[src/rtl/alu_operand_sequencer.sv]
// -----------------------------------------------------------------------------
// alu_operand_sequencer
//
// Upstream stage of the 8-bit ALU. Collects a three-byte transaction
// (operand A, operand B, op byte) from a byte-wide stream. It drives the ALU
// operand/select inputs from registers and holds them stable. After a
// programmable settle delay it captures the combinational ALU result and
// flags. The captured result is then presented on a valid/ready output port.
//
// Handshake rule (both ports): a transfer happens at a rising clk edge where
// valid and ready are both high. valid, once raised by the producer, is not
// required to depend on ready. ready never depends on valid.
//
// Parameters:
//   ALU_LAT    extra cycles waited after issue before sampling the ALU (0..15)
//
// Optional build macro:
//   ACC_CHAIN_EN  op byte bit [7] requests accumulator chaining. The result is
//                 fed back as operand A, and the next transaction is B + op only.
//
// Ports:
//   clk, rst          clock; synchronous active-high reset
//   in_data/in_valid/in_ready      byte stream (A, B, op)
//   alu_a/alu_b/alu_sel            registered ALU inputs
//   alu_result/alu_zero/alu_cout   combinational ALU outputs
//   res_data/res_zero/res_cout     captured result and flags
//   res_valid/res_ready            result handshake
//   res_count                      completed-transaction counter (wraps)
//   state_dbg                      current FSM state (S_A=0 .. S_OUT=4)
// -----------------------------------------------------------------------------
module alu_operand_sequencer #(
   parameter int ALU_LAT = 0
) (
   input  logic       clk,
   input  logic       rst,
   input  logic [7:0] in_data,
   input  logic       in_valid,
   output logic       in_ready,
   output logic [7:0] alu_a,
   output logic [7:0] alu_b,
   output logic [2:0] alu_sel,
   input  logic [7:0] alu_result,
   input  logic       alu_zero,
   input  logic       alu_cout,
   output logic [7:0] res_data,
   output logic       res_zero,
   output logic       res_cout,
   output logic       res_valid,
   input  logic       res_ready,
   output logic [7:0] res_count,
   output logic [2:0] state_dbg
);

   typedef enum logic [2:0] {
      S_A    = 3'd0,
      S_B    = 3'd1,
      S_OP   = 3'd2,
      S_EXEC = 3'd3,
      S_OUT  = 3'd4
   } state_t;

   localparam logic [3:0] LAT4 = 4'(ALU_LAT);

   state_t     state;
   state_t     state_nxt;
   logic [3:0] settle_cnt;
   logic       in_fire;
   logic       res_fire;

`ifdef ACC_CHAIN_EN
   logic       chain_q;
   logic       unused_op_bits;
   // Bits [6:3] of the op byte carry no meaning.
   assign unused_op_bits = ^in_data[6:3];
`else
   logic       unused_op_bits;
   // Bits [7:3] of the op byte carry no meaning in this build.
   assign unused_op_bits = ^in_data[7:3];
`endif

   // Reset forces ready low so nothing is consumed while rst is high.
   assign in_ready  = ~rst & ((state == S_A) || (state == S_B) || (state == S_OP));
   assign in_fire   = in_valid & in_ready;
   assign res_fire  = res_valid & res_ready;
   assign state_dbg = state;

   always_comb begin
      state_nxt = state;
      case (state)
         S_A:    if (in_fire) state_nxt = S_B;
         S_B:    if (in_fire) state_nxt = S_OP;
         S_OP:   if (in_fire) state_nxt = S_EXEC;
         S_EXEC: if (settle_cnt == 4'd0) state_nxt = S_OUT;
         S_OUT: begin
            if (res_fire) begin
`ifdef ACC_CHAIN_EN
               // A chained result becomes operand A, so only B + op follow.
               state_nxt = chain_q ? S_B : S_A;
`else
               state_nxt = S_A;
`endif
            end
         end
         default: state_nxt = S_A;
      endcase
   end

   always_ff @(posedge clk) begin
      if (rst) begin
         state      <= S_A;
         alu_a      <= 8'h00;
         alu_b      <= 8'h00;
         alu_sel    <= 3'd0;
         res_data   <= 8'h00;
         res_zero   <= 1'b0;
         res_cout   <= 1'b0;
         res_valid  <= 1'b0;
         res_count  <= 8'h00;
         settle_cnt <= 4'd0;
`ifdef ACC_CHAIN_EN
         chain_q    <= 1'b0;
`endif
      end else begin
         state <= state_nxt;
         case (state)
            S_A: if (in_fire) alu_a <= in_data;
            S_B: if (in_fire) alu_b <= in_data;
            S_OP: begin
               if (in_fire) begin
                  alu_sel    <= in_data[2:0];
                  settle_cnt <= LAT4;
`ifdef ACC_CHAIN_EN
                  chain_q    <= in_data[7];
`endif
               end
            end
            S_EXEC: begin
               // The ALU inputs have been stable since the op byte edge.
               // Sample once the settle count has run out.
               if (settle_cnt == 4'd0) begin
                  res_data  <= alu_result;
                  res_zero  <= alu_zero;
                  res_cout  <= alu_cout;
                  res_valid <= 1'b1;
                  res_count <= res_count + 8'd1;
               end else begin
                  settle_cnt <= settle_cnt - 4'd1;
               end
            end
            S_OUT: begin
               if (res_fire) begin
                  res_valid <= 1'b0;
`ifdef ACC_CHAIN_EN
                  if (chain_q) alu_a <= res_data;
                  chain_q <= 1'b0;
`endif
               end
            end
            default: ;
         endcase
      end
   end

endmodule
[config.mk]
export PLATFORM = ihp-sg13g2
export DESIGN_NAME = alu_operand_sequencer
export DESIGN_NICKNAME = d
export VERILOG_FILES = /design/src/rtl/alu_operand_sequencer.sv
export SDC_FILE = /design/constraint.sdc
export NUM_CORES = 1
export LEC_CHECK = 0
export BUFFER_PORTS_ARGS = -buffer_cell sg13g2_buf_4
export CORE_MARGIN = 24
export CORE_UTILIZATION = 48
export CTS_CLUSTER_SIZE = 8
export DETAILED_ROUTE_END_ITERATION = 10
export PLACE_DENSITY = 0.79
export SKIP_LAST_GASP = 1
export SYNTH_ARGS = -nofsm -noshare
export SYNTH_HDL_FRONTEND = slang
export SYNTH_SLANG_ARGS = --single-unit
[constraint.sdc]
create_clock -name clk -period 1 [get_ports clk]
set_clock_uncertainty 0.05 [all_clocks]
set_input_delay 0.1 -clock clk [delete_from_list [all_inputs] [get_ports clk]]
set_output_delay 0.1 -clock clk [all_outputs]
set_load 0.02 [all_outputs]
-- Yosys cells after proc, flatten, opt, wreduce, memory -nomap -nowiden
Index checks and enable logic that the tools add are counted.
Widths: inputs -> output; s select.
- $lt $le $gt $ge: 0
- bitwise logic cells: 4
- equal/unequal tests: 10
- muxes and demuxes: 12
- shifts and indexed selects: 0
- $add $sub $neg: 2
- div/mod/pow operators: 0
- multipliers: 0
- reduce and logical (&&, ||, !) cells: 13
- operators by type and width (operator ; count):
    $mux 3 ; 5
    $pmux 3 s5 ; 1
    $ne 2x2->1 const B ; 6
    $add 8x1->8 const B ; 1
    $mux 4 ; 2
    $pmux 4 s2 ; 1
    $reduce_and 2->1 ; 4
    $eq 3x2->1 const B ; 2
    $reduce_and 3->1 ; 2
    $reduce_and 5->1 ; 1
    $logic_not 4->1 ; 1
    $reduce_bool 2->1 ; 2
    $sub 4x1->4 const B ; 1
    $and 1x1->1 ; 3
    $eq 3x1->1 const B ; 1
    $eq 3x3->1 const B ; 1
    $logic_not 3->1 ; 1
    $logic_or 1x1->1 ; 2
    $mux 1 ; 2
    $pmux 1 s2 ; 1
    $not 1->1 ; 1
- bits in latches: 0
- memories kept: 0
- register bits after elaboration: 45
- word-level logic and storage cells: 51
- bits in read-only memories: 0
- input bits: 22
- memory bits (writable): 0
- output and inout port bits: 42

-- Longest topological paths before layout
Gate-level depths: netlist of the first run.
- word-level depth: 7
- depth in mapped cells: 6
- depth with buffers taken out: 4

-- Least setup slack after synthesis of the first run
Ideal clock, no wire load.
- path type: flip-flop to flip-flop
- start: register state[0] (netlist: state_dbg[0])
- end: register res_count[6]
- stages on the path, launching flop included: 7
- setup time: 0.124 ns
- buffers on the path: 2
- setup slack: -0.090 ns
- data required time: 0.826 ns
- clock period less this slack: 1.090 ns
- arrival: 0.916 ns
- cell sequence: dfrbpq_1 buf_8 nand3b_1 buf_4 nor4_2 xnor2_1 nor2_1
- longest elaborated chain between the ends: 2
- RTL lines (what ; RTL line ; source):
    from (decl) ; 64 ; state_t state;
    from (signal assigned) ; 124 ; state <= state_nxt;
    $eq 3x2->1 ; 125 ; case (state)
    $reduce_and 2->1 (no line) ; - ;
    to (signal assigned) ; 145 ; res_count <= res_count + 8'd1;
    to (decl) ; 50 ; output logic [7:0] res_count,
Every way passes these cells.
A chain may end at the register's enable or synchronous reset.

-- Final worst setup path of the first run
- start: register state[1] (netlist: state_dbg[1])
- end: register res_data[1]
- longest elaborated chain between the ends: 2
- RTL lines (what ; RTL line ; source):
    $eq 3x2->1 ; 125 ;
    $reduce_and 2->1 (no line) ; - ;
    to (signal assigned) ; 141 ; res_data <= alu_result;
    to (decl) ; 45 ; output logic [7:0] res_data,
Every way passes these cells.

==> results of run 1 <==
-- layer usage --
layer	share of wire	vias up	global-route usage
Metal1	-	996	-
Metal2	0.59	810	0.174
Metal3	0.37	63	0.0825
Metal4	0.038	0	0
Metal5	0	-	0
-- worst max path at each step --
stage | to | slack [ps] | depth (start not counted)
2_1_floorplan | res_count[5] | -20 | 6
3_3_place_gp | res_count[1] | -6 | 5
3_5_place_dp | alu_sel[0] | -20 | 6
4_1_cts | res_count[3] | -10 | 5
5_1_grt | res_data[1] | -130 | 6
6_report | res_data[1] | -80 | 6
-- layout by cell type (no fill, tap or decap), drive strengths merged --
cell / n
or4: 1
nand2: 26
nand3: 4
dfrbpq: 45
nand3b: 2
nand2b: 1
nor3: 3
a21oi: 15
xnor2: 8
or2: 1
inv: 11
a221oi: 2
o21ai: 5
buf: 113
or3: 3
dlygate4sd3: 12
and2: 1
nor2: 15
a22oi: 2
nor2b: 22
nor4: 5
mux2: 19
nand4: 4
tiehi: 45
-- power groups by stage --
stage | Clock [mW] | Combinational [mW] | Sequential (mW)
2_1_floorplan | 0 | 0.134 | 2.54
3_3_place_gp | 0 | 0.269 | 2.52
3_5_place_dp | 0 | 0.273 | 2.52
4_1_cts | 0.814 | 0.307 | 2.49
5_1_grt | 0.886 | 0.347 | 2.49
6_report | 0.793 | 0.321 | 2.49
-- state kept, by name, indices dropped and copies added, names as in the netlist --
signal	flops
state_dbg	3
res_valid	1
res_cout	1
settle_cnt	4
alu_a	8
alu_sel	3
res_count	8
res_zero	1
res_data	8
alu_b	8
-- repair_timing --
| item | 4_1_cts | 5_1_grt |
|---|---|---|
| setup buffers | 1 | 3 |
| gates resized for setup | 6 | 24 |
| pin swaps | 3 | 16 |
| hold endpoints to repair | 12 | 0 |
| hold buffers | 12 | 0 |
| endpoints found under the setup margin | 19 | 34 |
-- stage by stage --
stage	instances	cell area (um2)	hold slack (ps)	total power, mW	utilization
after global routing	365	5830	28.0	3.72	0.743
final	365	5830	42.2	3.60	0.743
after floorplan	251	4300	132	2.68	-
after detailed placement	334	5320	222	2.80	0.678
after global placement	334	5320	215	2.79	0.678
after CTS	362	5710	29.7	3.61	0.727
-- area by class of cell --
type	count	share of cell area
sequential	45	0.380
multi-input combinational	139	0.277
timing repair buffer	113	0.250
tie	45	0.0560
clock buffer	12	0.0261
inverter	8	0.00809
clock inverter	3	0.00280
-- cell families after synthesis --
group                  count (synthesis)
AND/OR/NAND/NOR                       88
flip-flops                            45
AO/OA/AOI/OAI                         24
buffers and inverters                 22
multiplexers                          19
XOR/XNOR                               8
other                                  1
-- worst register-to-register path, stage delays in order (launching register included) --
cell,delay [ps]
dfrbpq_2,220
nand3b_1,180
buf_8,140
nor2_2,110
buf_8,120
nand2_2,70
a21oi_2,80
==> reports/metrics.csv, run 1 <==
stage,metric,value,unit
run_status,outcome,finished with violations,
run_status,failing checks,negative setup slack,
worst_setup_path,reg-to-reg startpoint,state_dbg[1],
power_and_ir_drop,Net Sw Power,578,uW
drt,Metal4 WL,325,um
drt,1st-iter DRT viols,88,
synth,ys flop type,dfrbpq_1,
clocking,clk sinks,45,
timing,setup tns final,-792,ps
cells_and_area,Area Growth Syn to Fin,47.8,%
floorplanning,row count,23,
timing,unrepaired setup endpoints after global routing,yes,
cells_and_area,Filler cells,352,
clocking,worst-skew pair later-pin latency,230,ps
power_and_ir_drop,Clock power frac,0.220,
drt,Vias/cell,5.12,
power_and_ir_drop,combinational power share,0.089,
hold_path,Hold Path Class,in2reg,
synth,"area leader, netlist",dfrbpq_1,
worst_setup_path,CP startpoint,state_dbg[1],
global_routing,global-route wire length before repair,12.9,mm
flow_run,Max-cap violations,0,
drt,wire length per cell,23.6,um
synth,number of synthesized register bits,45,
hold_path,Hold Crit Depth,3,
cells_and_area,multi-input logic area,0.00162,mm2
drt,Metal3 Wirelength,3.16,mm
worst_setup_path,kind of critical path,reg2reg,
floorplanning,Die H,139,um
worst_setup_path,flop2flop setup slack,-80,ps
power_and_ir_drop,Net Sw Frac,0.160,
cells_and_area,share of cells above drive strength 1,0.337,
hold_path,HP Start,in_valid,
worst_setup_path,Worst R2R Path Depth,6,
synth,share of the synthesized area in the top cell type,0.559,
drt,Pre-Repair DR Iteration Count,4,
clocking,CTS tree,built,
floorplanning,die area,0.0192,mm2
global_routing,global router's overall resource usage,0.0613,
placement,Port Buffers,63,
synth,mux share of post-synthesis cell area,0.0874,
synth,count of cell types in the netlist,27,
drt,Metal2 WL,5.12,mm
timing,"Slew Viols, Final",0,
global_routing,vias in the first global route,1927,
clocking,CTS buffer count,9,
clocking,clock root buffer,buf_4,
timing,Final Hold Viols,0,
power_and_ir_drop,P_int,3.03,mW
global_routing,total global routing overflow,0,
global_routing,initial antenna violation count,0,
placement,worst slack at placement,-20.8,ps
global_routing,largest net degree at the start of global routing,9,
worst_setup_path,Critical R2R Capture,res_data[1],
clocking,Worst-path clk slew,50,ps
power_and_ir_drop,Power Density,618,mW/mm2
synth,post-synthesis compound-gate area fraction,0.0588,
timing,Fmax,0.926,GHz
hold_path,Hold EP,state_dbg[1],
synth,sequential cell area fraction in the yosys report,0.559,
floorplanning,Starting Density,0.503,
clocking,Longest Clk Path Bufs,2,
floorplanning,num tapcells,0,
worst_setup_path,CP max-delay cell,dfrbpq_2,
timing,min setup slack post-route,-79.9,ps
worst_setup_path,"Arr. time, crit path",1130,ps
power_and_ir_drop,Leak,168,nW
power_and_ir_drop,sequential power share,0.691,
worst_setup_path,CP Cell Sequence,"nand3b_1, buf_8, nor2_2, buf_8, nand2_2, a21oi_2",
drt,total wire length,8.61,mm
timing,Slew headroom,0.916,
drt,Routed Antenna Nets,0,
worst_setup_path,"CP delay by family, top",simple AND/OR/NAND/NOR gates,
timing,Final min period,1080,ps
worst_setup_path,Worst EP required,1050,ps
placement,final RePlAce weighted congestion,0.500,
synth,area share of xor/xnor cells in the synthesized design,0.0294,
floorplanning,core area,0.00785,mm2
timing,period utilization,1.08,
timing,max-fanout violation count,0,
worst_setup_path,crit end category,register,
synth,main combinational cell family by area after synthesis,simple AND/OR/NAND/NOR gates,
synth,Post-Syn Instances,207,
synth,simple-gate share of the synthesized area,0.209,
timing,final setup vio count,28,
floorplanning,die width,139,um
worst_setup_path,"Max FO, Critical Path",8,
placement,placed wire-length estimate,6.37,mm
worst_setup_path,CP bufs+invs,2,
synth,most common cell in the netlist,dfrbpq_1,
worst_setup_path,Crit path top cell by count,buf_8,
power_and_ir_drop,VDD IR max,6.97,mV
clocking,H-tree levels,3,
synth,Avg Inst Size Synth,19.1,um2
worst_setup_path,Max stage delay on crit path,220,ps
synth,synth warn,1,
drt,Vias,1869,
worst_setup_path,Startpoint Class,register,
floorplanning,IO Pins,64,
synth,cell area after synthesis,0.00395,mm2
cells_and_area,nets,383,
cells_and_area,FF+latch area,0.00222,mm2
synth,"top cells by count, synth","dfrbpq_1, nand2_1, nor2b_1",
drt,# DRC,0,
timing,Worst Tran Pin Value,210,ps
cells_and_area,antenna cells,0,
synth,synth top area cells,"dfrbpq_1, mux2_1, nor2b_1",
Power figures use the tool's default switching activity.
==> run 2, diff against run 1 <==
--- a/config.mk
+++ b/config.mk
@@ -5,12 +5,12 @@
 export SDC_FILE = /design/constraint.sdc
 export NUM_CORES = 1
 export LEC_CHECK = 0
-export BUFFER_PORTS_ARGS = -buffer_cell sg13g2_buf_4
 export CORE_MARGIN = 24
-export CORE_UTILIZATION = 48
+export CORE_UTILIZATION = 50
 export CTS_CLUSTER_SIZE = 8
 export DETAILED_ROUTE_END_ITERATION = 10
-export PLACE_DENSITY = 0.79
+export DONT_BUFFER_PORTS = 1
+export PLACE_DENSITY = 0.72
 export SKIP_LAST_GASP = 1
 export SYNTH_ARGS = -nofsm -noshare
 export SYNTH_HDL_FRONTEND = slang
==> run 2 against run 1 <==
- the flow finishes with violations (negative hold slack, negative setup slack)
- critical path depth stayed put
- hold slack worse by 170 ps
- core utilization fell by 8.8 points
- critical path type unchanged
==> reports/metrics.csv, run 2 (same netlist as run 1, synthesis figures left out) <==
stage,metric,value,unit,change
cells_and_area,most frequent cells in the layout,"tiehi, dfrbpq_1, buf_1",,
drt,# DRC,0,,unchanged
global_routing,global-route wire length before repair,10.7,mm,-17%
cells_and_area,nets,316,,-17%
cells_and_area,share of cells above drive strength 1,0.207,,-0.130
timing,period utilization,1.02,,-0.0563
placement,final RePlAce weighted congestion,0.501,,+0.12%
power_and_ir_drop,Overall Power,3.46,mW,-4.0%
clocking,Longest Clk Path Bufs,2,,unchanged
hold_path,HP Start,rst,,
hold_path,Hold EP,alu_b[1],,
timing,Fmax,0.977,GHz,+5.5%
worst_setup_path,CP Cell Sequence,"nand3b_1, buf_8, nor2_2, buf_8, nand2_1, a21oi_1",,
worst_setup_path,crit end category,register,,
worst_setup_path,Max stage delay on crit path,220,ps,about the same
worst_setup_path,CP max-delay cell,dfrbpq_2,,
timing,min setup slack post-route,-23.7,ps,+56.3 ps
global_routing,global router's overall resource usage,0.0517,,-0.00967
power_and_ir_drop,Power Density,715,mW/mm2,+16%
worst_setup_path,kind of critical path,reg2reg,,
timing,Final Hold Viols,43,,+43
worst_setup_path,Critical R2R Capture,res_data[1],,
drt,Metal2 WL,4.08,mm,-20%
clocking,clock root buffer,buf_4,,
drt,total wire length,7.27,mm,-16%
worst_setup_path,Worst R2R Path Depth,6,,unchanged
timing,setup tns final,-206,ps,+586 ps
placement,worst slack at placement,-7.65,ps,+13.2 ps
floorplanning,Starting Density,0.534,,+0.0314
timing,final setup vio count,22,,-21%
clocking,CTS tree,built,,
worst_setup_path,flop2flop setup slack,-20,ps,+60 ps
timing,Slew headroom,0.918,,+0.00149
hold_path,Hold Path Class,in2reg,,
clocking,CTS buffer count,9,,unchanged
flow_run,Max-cap violations,0,,unchanged
clocking,worst-skew pair later-pin latency,220,ps,about the same
timing,unrepaired setup endpoints after global routing,yes,,
worst_setup_path,"Arr. time, crit path",1080,ps,-50 ps
placement,placed cells,271,,-19%
floorplanning,Die H,137,um,-1.3%
drt,Vias/cell,5.10,,-0.46%
timing,max-fanout violation count,0,,unchanged
power_and_ir_drop,VDD IR max,4.69,mV,-33%
global_routing,initial antenna violation count,0,,unchanged
worst_setup_path,Worst EP required,1050,ps,about the same
timing,Worst Tran Pin Value,206,ps,-3.74 ps
timing,Final min period,1020,ps,-56.3 ps
clocking,clk sinks,45,,unchanged
worst_setup_path,"Max FO, Critical Path",8,,unchanged
floorplanning,die area,0.0187,mm2,-2.6%
worst_setup_path,reg-to-reg startpoint,state_dbg[0],,
power_and_ir_drop,Leak,182,nW,+8.2%
drt,Pre-Repair DR Iteration Count,4,,unchanged
floorplanning,core area,0.00738,mm2,-5.9%
drt,wire length per cell,24.3,um,+3.0%
cells_and_area,Filler cells,365,,+3.7%
clocking,H-tree levels,3,,unchanged
worst_setup_path,Startpoint Class,register,,
placement,Port Buffers,0,,-100%
global_routing,largest net degree at the start of global routing,46,,+37
drt,1st-iter DRT viols,70,,-20%
floorplanning,row count,22,,-4.3%
placement,placed wire-length estimate,5.41,mm,-15%
global_routing,total global routing overflow,0,,unchanged
timing,"Slew Viols, Final",0,,unchanged
drt,Routed Antenna Nets,0,,unchanged
drt,Metal3 Wirelength,3.03,mm,-4.1%
cells_and_area,antenna cells,0,,unchanged
drt,Vias,1524,,-18%
cells_and_area,Area Growth Syn to Fin,22.7,%,
floorplanning,num tapcells,0,,unchanged
hold_path,Hold Crit Depth,1,,-2
floorplanning,IO Pins,64,,unchanged
timing,Hold WS,-128,ps,-170 ps
cells_and_area,"non-filler cells, final",299,,-18%
global_routing,vias in the first global route,1548,,-20%
drt,Metal4 WL,121,um,-63%
worst_setup_path,"CP delay by family, top",simple AND/OR/NAND/NOR gates,,
floorplanning,die width,137,um,-1.3%
run_status,outcome,finished with violations,,
worst_setup_path,CP bufs+invs,2,,unchanged
cells_and_area,"commonest non-fill, non-tap cell in the layout",tiehi,,
clocking,Worst-path clk slew,50,ps,about the same
run_status,failing checks,"negative hold slack, negative setup slack",,
worst_setup_path,Crit path top cell by count,buf_8,,
drt,top sig layer,Metal5,,
[run 2: final cells by class]
| type | instances | area, um2 | area share |
|---|---|---|---|
| inverter | 8 | 45.4 | 0.00937 |
| clock buffer | 13 | 160 | 0.0330 |
| clock inverter | 3 | 16.3 | 0.00337 |
| multi-input combinational | 139 | 1600 | 0.330 |
| timing repair buffer | 46 | 472 | 0.0975 |
| sequential | 45 | 2220 | 0.459 |
| tie | 45 | 327 | 0.0675 |
[run 2: power breakdown]
group	switching (mW)	internal, mW	total, mW
Combinational	0.0786	0.0865	0.165
Clock	0.396	0.385	0.781
Sequential	0.0362	2.48	2.51
[run 2: stage by stage]
step                      area [um2]   util
final                           4840  0.656
after global routing            4840  0.656
after CTS                       4660  0.630
after detailed placement        4410  0.597
after global placement          4410  0.597
after floorplan                 4300      -
[run 2: repair_timing]
item | in CTS | in global routing
gates resized for setup | 3 | 31
hold buffers | 2 | 1
pin swaps | 2 | 18
endpoints found under the hold margin | 45 | 43
endpoints found under the setup margin | 17 | 44
setup buffers | 4 | 5
[run 2: worst max-delay path by stage]
| stage | from | endpoint | slack (ps) | depth (start not counted) |
|---|---|---|---|---|
| 2_1_floorplan | state_dbg[1] | res_count[5] | -20 | 6 |
| 3_3_place_gp | state_dbg[0] | alu_sel[0] | -10 | 6 |
| 3_5_place_dp | settle_cnt[1] | res_count[6] | -8 | 5 |
| 4_1_cts | settle_cnt[1] | res_data[4] | -7 | 6 |
| 5_1_grt | state_dbg[0] | res_count[6] | -90 | 6 |
| 6_report | state_dbg[0] | res_data[1] | -20 | 6 |
[run 2: layer usage]
metal,global-route usage,up-vias
Metal4,0,3
Metal3,0.0822,24
Metal1,-,861
Metal2,0.130,636
Metal5,0,-
[run 2: worst reg2reg max path: cells and delay by family (launching register included)]
family | cells | stage delay, ps
compound gates | 1 | 60
buf+inv | 2 | 240
flops | 1 | 220
simple gates | 3 | 320
==> run 3, diff against run 2 <==
--- a/config.mk
+++ b/config.mk
@@ -5,12 +5,12 @@
 export SDC_FILE = /design/constraint.sdc
 export NUM_CORES = 1
 export LEC_CHECK = 0
+export BUFFER_PORTS_ARGS = -buffer_cell sg13g2_buf_4
 export CORE_MARGIN = 24
-export CORE_UTILIZATION = 50
+export CORE_UTILIZATION = 48
 export CTS_CLUSTER_SIZE = 8
 export DETAILED_ROUTE_END_ITERATION = 10
-export DONT_BUFFER_PORTS = 1
-export PLACE_DENSITY = 0.72
+export PLACE_DENSITY = 0.79
 export SKIP_LAST_GASP = 1
 export SYNTH_ARGS = -nofsm -noshare
 export SYNTH_HDL_FRONTEND = slang
==> constraint.sdc (replaced) <==
create_clock -name clk -period 1 [get_ports clk]
set_clock_uncertainty 0.05 [all_clocks]
set_input_delay 0.1 -clock clk [delete_from_list [all_inputs] [get_ports clk]]
set_output_delay 0.1 -clock clk [all_outputs]
set_load 0.005 [all_outputs]
==> run 3 against run 2 <==
- the flow finishes with violations (negative setup slack)
- sequential power barely moved
- count of clock-buffer cells in the layout fell by 4
- combinational power rose by 94%
- cell count rose by 24%
- sequential share of layout area fell by 9.0 points
- core utilization rose by 11 points
- fmax fell by 2.1%
- via count rose by 25%
- power rose by 2.8%
- design area rose by 24%
==> reports/metrics.csv, run 3 (same netlist as run 1, synthesis figures left out) <==
stage,metric,value,unit,change
run_status,outcome,finished with violations,,
run_status,failing checks,negative setup slack,,
timing,final setup vio count,15,,-32%
placement,final RePlAce weighted congestion,0.514,,+2.6%
global_routing,largest net degree at the start of global routing,9,,-80%
global_routing,global router's overall resource usage,0.0617,,+0.0100
global_routing,vias in the first global route,1958,,+26%
drt,Vias/cell,5.14,,+0.85%
drt,1st-iter DRT viols,124,,+77%
drt,total wire length,9.18,mm,+26%
floorplanning,core area,0.00785,mm2,+6.2%
cells_and_area,"commonest non-fill, non-tap cell in the layout",buf_4,,
global_routing,initial antenna violation count,0,,unchanged
drt,Vias,1902,,+25%
timing,Worst Tran Pin Value,207,ps,+0.452 ps
power_and_ir_drop,Power Density,592,mW/mm2,-17%
worst_setup_path,"Arr. time, crit path",1100,ps,+20 ps
drt,# DRC,0,,unchanged
hold_path,Hold Crit Depth,3,,+2
hold_path,Hold EP,state_dbg[0],,
placement,Placed Area,0.00532,mm2,+21%
floorplanning,Starting Density,0.503,,-0.0314
global_routing,global-route wire length before repair,13.0,mm,+21%
cells_and_area,most frequent cells in the layout,"buf_4, tiehi, dfrbpq_1",,
timing,Final Hold Viols,0,,-100%
timing,Final min period,1050,ps,+21.8 ps
timing,Hold WS,51.4,ps,+180 ps
timing,"Slew Viols, Final",0,,unchanged
hold_path,Hold Path Class,in2reg,,
timing,period utilization,1.05,,+0.0218
worst_setup_path,Critical R2R Capture,res_count[0],,
drt,Pre-Repair DR Iteration Count,4,,unchanged
global_routing,total global routing overflow,0,,unchanged
worst_setup_path,Worst EP required,1060,ps,about the same
hold_path,HP Start,in_valid,,
timing,unrepaired setup endpoints after global routing,yes,,
worst_setup_path,Worst R2R Path Depth,6,,unchanged
clocking,H-tree levels,3,,unchanged
floorplanning,row count,23,,+4.5%
floorplanning,die area,0.0192,mm2,+2.7%
drt,Metal4 WL,95,um,-21%
power_and_ir_drop,Leak,168,nW,-7.8%
cells_and_area,Area Growth Syn to Fin,52.2,%,
clocking,Longest Clk Path Bufs,2,,unchanged
drt,Routed Antenna Nets,0,,unchanged
worst_setup_path,reg-to-reg startpoint,settle_cnt[2],,
timing,Slew headroom,0.917,,about the same
timing,min setup slack post-route,-45.5,ps,-21.8 ps
drt,Metal3 Wirelength,3.59,mm,+18%
worst_setup_path,kind of critical path,reg2reg,,
power_and_ir_drop,VDD IR max,6.91,mV,+47%
cells_and_area,share of cells above drive strength 1,0.368,,+0.160
worst_setup_path,crit end category,register,,
floorplanning,die width,139,um,+1.3%
worst_setup_path,"Max FO, Critical Path",6,,-2
drt,Metal2 WL,5.49,mm,+35%
cells_and_area,"Design Area, Final",0.00601,mm2,+24%
timing,max-fanout violation count,0,,unchanged
clocking,CTS tree,built,,
placement,Port Buffers,63,,+63
floorplanning,IO Pins,64,,unchanged
timing,Fmax,0.956,GHz,-2.1%
clocking,Worst-path clk slew,50,ps,about the same
drt,top sig layer,Metal4,,
floorplanning,Die H,139,um,+1.3%
placement,placed wire-length estimate,6.41,mm,+18%
cells_and_area,nets,391,,+24%
drt,wire length per cell,24.8,um,+2.0%
cells_and_area,antenna cells,0,,unchanged
clocking,clk sinks,45,,unchanged
flow_run,Max-cap violations,0,,unchanged
cells_and_area,Filler cells,315,,-14%
clocking,CTS buffer count,9,,unchanged
floorplanning,num tapcells,0,,unchanged
worst_setup_path,flop2flop setup slack,-50,ps,-20 ps
clocking,worst-skew pair later-pin latency,230,ps,about the same
worst_setup_path,Startpoint Class,register,,
clocking,clock root buffer,buf_4,,
==> run 3: area by class of cell <==
| type | instances | area [um2] | area share |
|---|---|---|---|
| clock buffer | 9 | 131 | 0.0218 |
| clock inverter | 3 | 16.3 | 0.00272 |
| inverter | 8 | 45.4 | 0.00755 |
| multi-input combinational | 139 | 1650 | 0.276 |
| sequential | 45 | 2220 | 0.369 |
| tie | 45 | 327 | 0.0544 |
| timing repair buffer | 121 | 1620 | 0.269 |
==> run 3: how the worst max path moves through the flow <==
stage              endpoint           from  cells past startpoint
2_1_floorplan  res_count[3]   state_dbg[1]                      6
3_3_place_gp   res_count[7]  settle_cnt[1]                      5
3_5_place_dp    res_data[5]   state_dbg[1]                      6
4_1_cts         res_data[1]   state_dbg[2]                      6
5_1_grt        res_count[0]  settle_cnt[2]                      6
6_report       res_count[0]  settle_cnt[2]                      6
==> run 3: metrics by stage <==
stage / setup WS (ps) / cells / TNS, ps / total power, mW / util
3_3_place_gp: -1.90 / 336 / -1.90 / 2.77 / 0.678
4_1_cts: -11.9 / 363 / -95.3 / 3.54 / 0.735
3_5_place_dp: -39.5 / 336 / -323 / 2.77 / 0.678
2_1_floorplan: 1.77 / 251 / 0 / 2.65 / -
5_1_grt: -99.2 / 370 / -2140 / 3.68 / 0.765
6_report: -45.5 / 370 / -305 / 3.56 / 0.765
==> run 3: repair_timing <==
action | 4_1_cts | 5_1_grt
pin swaps | 12 | 30
gates resized for setup | 18 | 37
endpoints found under the setup margin | 23 | 39
setup buffers | 4 | 7
gates cloned | 0 | 0
endpoints found under the hold margin | 11 | 0
hold buffers | 11 | 0
==> run 3: critical path: stages (launching register included) <==
cell,delay [ps]
dfrbpq_1,200
or4_1,220
buf_1,90
nor2_2,110
buf_8,110
xnor2_1,60
nor2_1,80
==> run 3: report_power, final <==
group,total (mW),switching [mW],internal (mW)
Sequential,2.49,0.0154,2.48
Clock,0.743,0.403,0.340
Combinational,0.320,0.131,0.189
Total,3.56,0.550,3.01
==> run 3: per-layer routing <==
metal | GRT usage | vias up
Metal1 | - | 1009
Metal2 | 0.167 | 869
Metal3 | 0.0887 | 24
Metal4 | 0 | 0
Metal5 | 0 | -
